--- src/rtl/regfile_32.sv ---
// rtl/regfile_32.sv - 32-entry register file with two combinational read ports and busy-bit scoreboard
// Writes land at the clock edge; reads are mux slices over the stored bits plus optional WB forwarding.
module regfile_32 #(
  parameter int WIDTH    = 64,
  parameter int ZERO_REG = 31,
  parameter int BYPASS   = 1
) (
  input  logic             clk,
  input  logic             reset_n,
  input  logic [4:0]       rd_addr_a,
  input  logic [4:0]       rd_addr_b,
  output logic [WIDTH-1:0] rd_data_a,
  output logic [WIDTH-1:0] rd_data_b,
  input  logic             wr_en,
  input  logic [4:0]       wr_addr,
  input  logic [WIDTH-1:0] wr_data,
  input  logic             rsv_en,
  input  logic [4:0]       rsv_addr,
  output logic             busy_a,
  output logic             busy_b,
  output logic [31:0]      busy_vec
);

  localparam logic [4:0] ZIDX   = 5'(ZERO_REG);
  localparam bit         BYP_EN = (BYPASS != 0);

  logic [WIDTH-1:0] regs [32];
  logic [31:0]      busy_q;
  logic [31:0]      busy_d;
  logic [WIDTH-1:0] stored_a;
  logic [WIDTH-1:0] stored_b;
  logic             wr_live;
  logic             rsv_live;
  logic             fwd_a;
  logic             fwd_b;

  assign wr_live  = wr_en && (wr_addr != ZIDX);
  assign rsv_live = rsv_en && (rsv_addr != ZIDX);

  always_ff @(posedge clk or negedge reset_n) begin
    if (!reset_n) begin
      for (int i = 0; i < 32; i++) regs[i] <= '0;
      busy_q <= '0;
    end else begin
      if (wr_live) regs[wr_addr] <= wr_data;
      busy_q <= busy_d;
    end
  end

  // Set is applied after clear so a fresh reservation beats a retiring writer.
  always_comb begin
    busy_d = busy_q;
    if (wr_live)  busy_d[wr_addr]  = 1'b0;
    if (rsv_live) busy_d[rsv_addr] = 1'b1;
    busy_d[ZIDX] = 1'b0;
  end

  for (genvar k = 0; k < WIDTH; k++) begin : g_slice
    logic [31:0] col;
    for (genvar j = 0; j < 32; j++) begin : g_col
      assign col[j] = regs[j][k];
    end
    assign stored_a[k] = col[rd_addr_a];
    assign stored_b[k] = col[rd_addr_b];
  end

  assign fwd_a = BYP_EN && wr_live && (wr_addr == rd_addr_a);
  assign fwd_b = BYP_EN && wr_live && (wr_addr == rd_addr_b);

  assign rd_data_a = (rd_addr_a == ZIDX) ? '0 : (fwd_a ? wr_data : stored_a);
  assign rd_data_b = (rd_addr_b == ZIDX) ? '0 : (fwd_b ? wr_data : stored_b);

  assign busy_a   = (rd_addr_a != ZIDX) && busy_q[rd_addr_a] && !fwd_a;
  assign busy_b   = (rd_addr_b != ZIDX) && busy_q[rd_addr_b] && !fwd_b;
  assign busy_vec = busy_q;

endmodule

--- config.mk ---
export PLATFORM = asap7
export DESIGN_NAME = regfile_32
export DESIGN_NICKNAME = d
export VERILOG_FILES = /design/src/rtl/regfile_32.sv
export SDC_FILE = /design/constraint.sdc
export NUM_CORES = 2
export LEC_CHECK = 0
export ABC_CLOCK_PERIOD_IN_PS = 440
export BUFFER_PORTS_ARGS = -buffer_cell BUFx4_ASAP7_75t_R
export CAP_MARGIN = 20
export CORE_UTILIZATION = 40
export CORNER = WC
export CTS_CLUSTER_SIZE = 25
export DETAILED_ROUTE_END_ITERATION = 7
export PLACE_DENSITY_LB_ADDON = 0.15
export SYNTH_ARGS = -nofsm -noshare
export SYNTH_HDL_FRONTEND = slang
export SYNTH_SLANG_ARGS = --single-unit
--- constraint.sdc ---
# times in ps, capacitances in fF
create_clock -name clk -period 440 [get_ports clk]
set_input_delay 22 -clock clk [delete_from_list [all_inputs] [get_ports clk]]
set_output_delay 22 -clock clk [all_outputs]
set_load 1 [all_outputs]
# Word-level counts from Yosys, hierarchy flattened
# Cells that the tools add are included.
dict set report totals {
  word_cells 339
  out_inout_bits 162
  regBits 2079
}
dict set report classes {
  eq_ne 8
  mux 273
  n_reduce_logical 13
  n_lt_le_gt_ge 8
  bitwise_logic 4
}
# cell n
set ops {}
lappend ops {{bitwise mux 2048 bit} 1}
lappend ops {{binary-select mux 1 bit (select 5 bit)} 130}
lappend ops {{demux 64 bit (select 5 bit)} 1}
lappend ops {{two-way mux 64 bit} 5}
lappend ops {{two-way mux 1 bit} 132}
lappend ops {{two-way mux 31 bit} 2}
lappend ops {{AND 31 bit} 1}
lappend ops {{inverter 31 bit} 1}
lappend ops {{bitwise OR 31 bit} 1}
lappend ops {{< comparator 5 x 6 -> 1 bit (second input constant)} 4}
lappend ops {{inequality test 5 bit (second input constant)} 4}
lappend ops {{logical AND 1 bit} 11}
lappend ops {{demux 1 bit (select 5 bit)} 2}
lappend ops {{equality test 5 bit} 2}
lappend ops {{equality test 5 bit (second input constant)} 2}
lappend ops {{>= comparator 5 x 1 -> 1 bit (second input constant)} 2}
lappend ops {{>= comparator 6 bit (second input constant)} 1}
lappend ops {{< comparator 6 x 1 -> 1 bit (second input constant)} 1}
lappend ops {{inverter 5 -> 6 bit} 1}
lappend ops {{zero test 1 bit} 2}

# Logic depth before layout (Yosys ltp)
dict set report logic_depth {
  depth_word 9
  ltp_mapped 11
  depth_no_buf 6
}

# Worst setup path after synthesis
# OpenSTA, ideal clock, no wires.
dict set report synth_path {
  path_kind {input port to output port}
  start {in rd_addr_b[3]}
  end {out rd_data_b[34]}
  path_stages 10
  slack_ps 16.7
  arrival_time_ps 401.3
  n_path_buf 4
  cell_sequence {BUFx3 > AND2x2 > AND2x2 > BUFx4f > BUFx6f > AO221x1 > OR4x1 > AO21x1 > OA211x2 > BUFx3}
}
dict set report synth_via {
  elab_chain_len 4
  word_cells_on_any_way 7
}
# element line
set synth_rtl {}
lappend synth_rtl {{from (decl)} 11} ;# input logic [4:0] rd_addr_b,
lappend synth_rtl {{binary-select mux 1 bit (select 5 bit) / equality test 5 bit (equally long branches)} {64, 68}}
lappend synth_rtl {{two-way mux 1 bit (not written as such) / logical AND 1 bit (equally long branches)} {64, 68}}
lappend synth_rtl {{two-way mux 64 bit} 71} ;# assign rd_data_b = (rd_addr_b == ZIDX) ? '0 : (fwd_b ? wr_data : stored_b);
lappend synth_rtl {{two-way mux 64 bit *} 71}
lappend synth_rtl {{to (decl)} 13} ;# output logic [WIDTH-1:0] rd_data_b,
# Mark *: on every way between the ends. The rest lies on a longest branch, timed or not. The select of a mux whose other input is x is not followed.

# Worst setup path in the final report
dict set report layout_path {
  start {reg regs, in the netlist g_slice[34].col[3]}
  end {out rd_data_b[34]}
}
dict set report layout_via {
  elab_chain_len 4
}
# element line
set layout_rtl {}
lappend layout_rtl {{from (decl)} 27} ;# logic [WIDTH-1:0] regs [32];
lappend layout_rtl {{from (signal, indexed assignment)} 45} ;# if (wr_live) regs[wr_addr] <= wr_data;
lappend layout_rtl {{binary-select mux 1 bit (select 5 bit)} 64} ;# assign stored_b[k] = col[rd_addr_b];
lappend layout_rtl {{two-way mux 1 bit (not written as such)} 64}
lappend layout_rtl {{two-way mux 64 bit (2 in a row)} 71}
# No other way between the ends. The select of a mux whose other input is x is not followed.

==> reports/metrics.cfg <==
[status]
violations = negative setup slack
status = finished, violations left

[clock_tree]
clock_path_buffers = 4
clockRootBuffer = BUFx16f
worstSkewPairLatency_ps = 171
clkTransAtPathRegs_ps = 22
cts_made_buffers = 136
h-tree-depth = 4
cts_tree = done
clkSinkCount = 2015

[sta]
rsz0062_at_grt = yes
max_freq_mhz = 1570
timing.final.crit_share = 1.45
max_slew.worst_pin.slew_ps = 288
finalSetupViolCount = 130
setup_slack_ps = -198
slew-limit-headroom = 0.0994
finalCriticalPeriod_ps = 638
slew_violations = 0
final_hold_viol_count = 0
clock_skew_ps = 0

[synthesis]
yosysWarningCount = 1
seq_area_frac_synth = 0.411
synth_top_area_frac = 0.411
synth_area_per_cell_um2 = 0.131
ys_ff_latch = 2015
synth.distinct_cells = 36
async_flop_share = 1.00
netlist_instances = 14224
yosys-top-cells-area = DFFASRHQNx1 (41%), OA211x2 (11%), AO21x1 (11%), NOR2x1 (9.5%), NAND2x1 (8.3%)
synth_area_um2 = 1860
yosys.area.top_type = DFFASRHQNx1
ys.flop_type = DFFASRHQNx1

[worst_hold_path]
hold_path_class = in2reg

[floorplanning]
dieArea_um2 = 4920
coreArea_um2 = 4630
rows = 252
start_util = 0.401
dieHeight_um = 70.1
io_pins = 250
dieWidth_um = 70.1

[worst_setup_path]
critPathCaptureType = output pin
critPathLaunchType = flop
worstSetupPathType = reg2out
worstPathArrival_ps = 616
worstPathRequired_ps = 418
r2r_slack_ps = 28
crit_fanout = 3

[power]
p_leak_nw = 22200
peakVddDrop_mv = 3.62
p_per_area_nw_per_um2 = 7410

[routing]
drc_errors = 0
post_drt_wl_per_cell_um = 3.62
wirelength_um = 68200
m4WireLength_um = 9520
via_count = 160831
dr.first_iter.drc_count = 4650
first_pass_iters = 5
ant_nets = 0
wl_m3_um = 33400
avgViaCountPerCell = 8.54
wirelength_m2_um = 23700

[final_layout]
layout_common_cells = AO21x1 (2,311), NOR2x1 (2,021), DFFASRHQNx1 (2,015), TIEHIx1 (2,015), BUFx2 (1,821)
fin_nets = 18069
drive_above_1_share = 0.339
mostFrequentLayoutCell = AO21x1
num_antenna_cells = 0
stdcell_count = 18838
synthToLayoutAreaGrowth_pct = 19.3

[grt]
grt_usage = 0.159
grt_pass1_wl_um = 92400
grt_max_degree = 80
grt_overflow_total = 0
grt_pass1_vias = 128184

[placed_design]
port_buffers = 248
finalWeightedCongestion = 0.620
pre_cts_slack_ps = -138
dp_hpwl_um = 47500
dp_cells = 17999

[flow_run]
cap_violations = 0

[worst paths after layout]
kind                                                    to                             from  depth (start not counted)
setup / recovery                             rd_data_b[34]   g_slice[34].col[3]$_DFFE_PN0P_                          7
hold / removal              g_slice[0].col[29]$_DFFE_PN0P_                       wr_data[0]                          5
setup reg to reg           g_slice[27].col[23]$_DFFE_PN0P_  g_slice[27].col[23]$_DFFE_PN0P_                         11
hold reg to reg                     busy_vec[20]$_DFF_PN0_           busy_vec[20]$_DFF_PN0_                          1
max in group asynchronous   g_slice[61].col[3]$_DFFE_PN0P_                          reset_n                          8
min in group asynchronous  g_slice[21].col[13]$_DFFE_PN0P_                          reset_n                          7
[sequential cells by signal (all words and copies together) (netlist names)]
signal and flops:
g_slice.col 1984, busy_vec 31
[where the power goes]
part | total, mW | switching (mW) | leakage, nW | internal [mW]
logic | 5.64 | 2.45 | 15300 | 3.17
registers | 6.25 | 0.913 | 5210 | 5.33
clock network | 4.52 | 1.68 | 1600 | 2.84
[Yosys cell counts (127+ instances only)]
cell / n
AND2x2: 168
AO21x1: 2319
BUFx2: 1268
BUFx3: 131
DFFASRHQNx1: 2015
INVx1: 1109
NAND2x1: 1767
NOR2x1: 2021
OA211x2: 1769
OA21x2: 688
OA33x2: 128
OR3x1: 178
OR4x1: 127
[final cells by class]
| type | count | area, µm² |
|---|---|---|
| clock buffers | 213 | 71.1 |
| clock inverters | 24 | 2.51 |
| fillers | 25050 | 2420 |
| inverters | 1111 | 49.2 |
| multi-input cells | 9613 | 928 |
| flip-flops and latches | 2015 | 764 |
| well taps | 758 | 22.1 |
| tie cells | 2016 | 88.2 |
| repair buffers | 3088 | 290 |
[what timing repair did]
action | 4_1_cts | 5_1_grt
endpoints found under the setup margin | 139 | 132
setup buffers | 277 | 85
endpoints found under the hold margin | 3562 | 0
hold buffers | 253 | 0
pin swaps | 528 | 219
[per-stage QoR]
stage          instance area [µm²]   util  hold slack, ps  total power [mW]  setup TNS (ps)
3_3_place_gp                  2090  0.451            83.6              11.5          -61374
6_report                      2220  0.478            30.9              16.4          -20426
3_5_place_dp                  2090  0.451            83.4              11.5          -60678
5_1_grt                       2220  0.478            16.2              16.8          -23638
4_1_cts                       2210  0.477          0.0965              16.3          -24722
2_1_floorplan                 1950      -           -6.25              10.1               0
[per-layer routing]
| layer | vias up | share of wire | GRT usage |
|---|---|---|---|
| M2 | 93286 | 0.35 | 0.373 |
| M1 | 53882 | - | - |
| M5 | 20 | 0.021 | 0.0222 |
| M6 | 4 | 0.0010 | 0.00140 |
| M4 | 910 | 0.14 | 0.0501 |
| M7 | - | 0 | 0 |
| M3 | 12729 | 0.49 | 0.328 |
[cell families after synthesis]
group / after synthesis / share of synthesized area
other: 2 / 0.0000471
DFF: 2015 / 0.411
xor gates and xnor gates: 10 / 0.000864
buffers and inverters: 2594 / 0.0892
and+or+nand+nor: 4396 / 0.208
AOI/OAI and AO/OA: 5207 / 0.290
[critical path, stage by stage (launching register included)]
cell and delay, ps:
DFFASRHQNx1 98, NAND2x1 18, OA211x2 54, OA21x2 41, OR4x1 65, AO21x2 53
OA211x2 77, BUFx6f 36
Note: power is estimated with default switching activity, not from simulation.
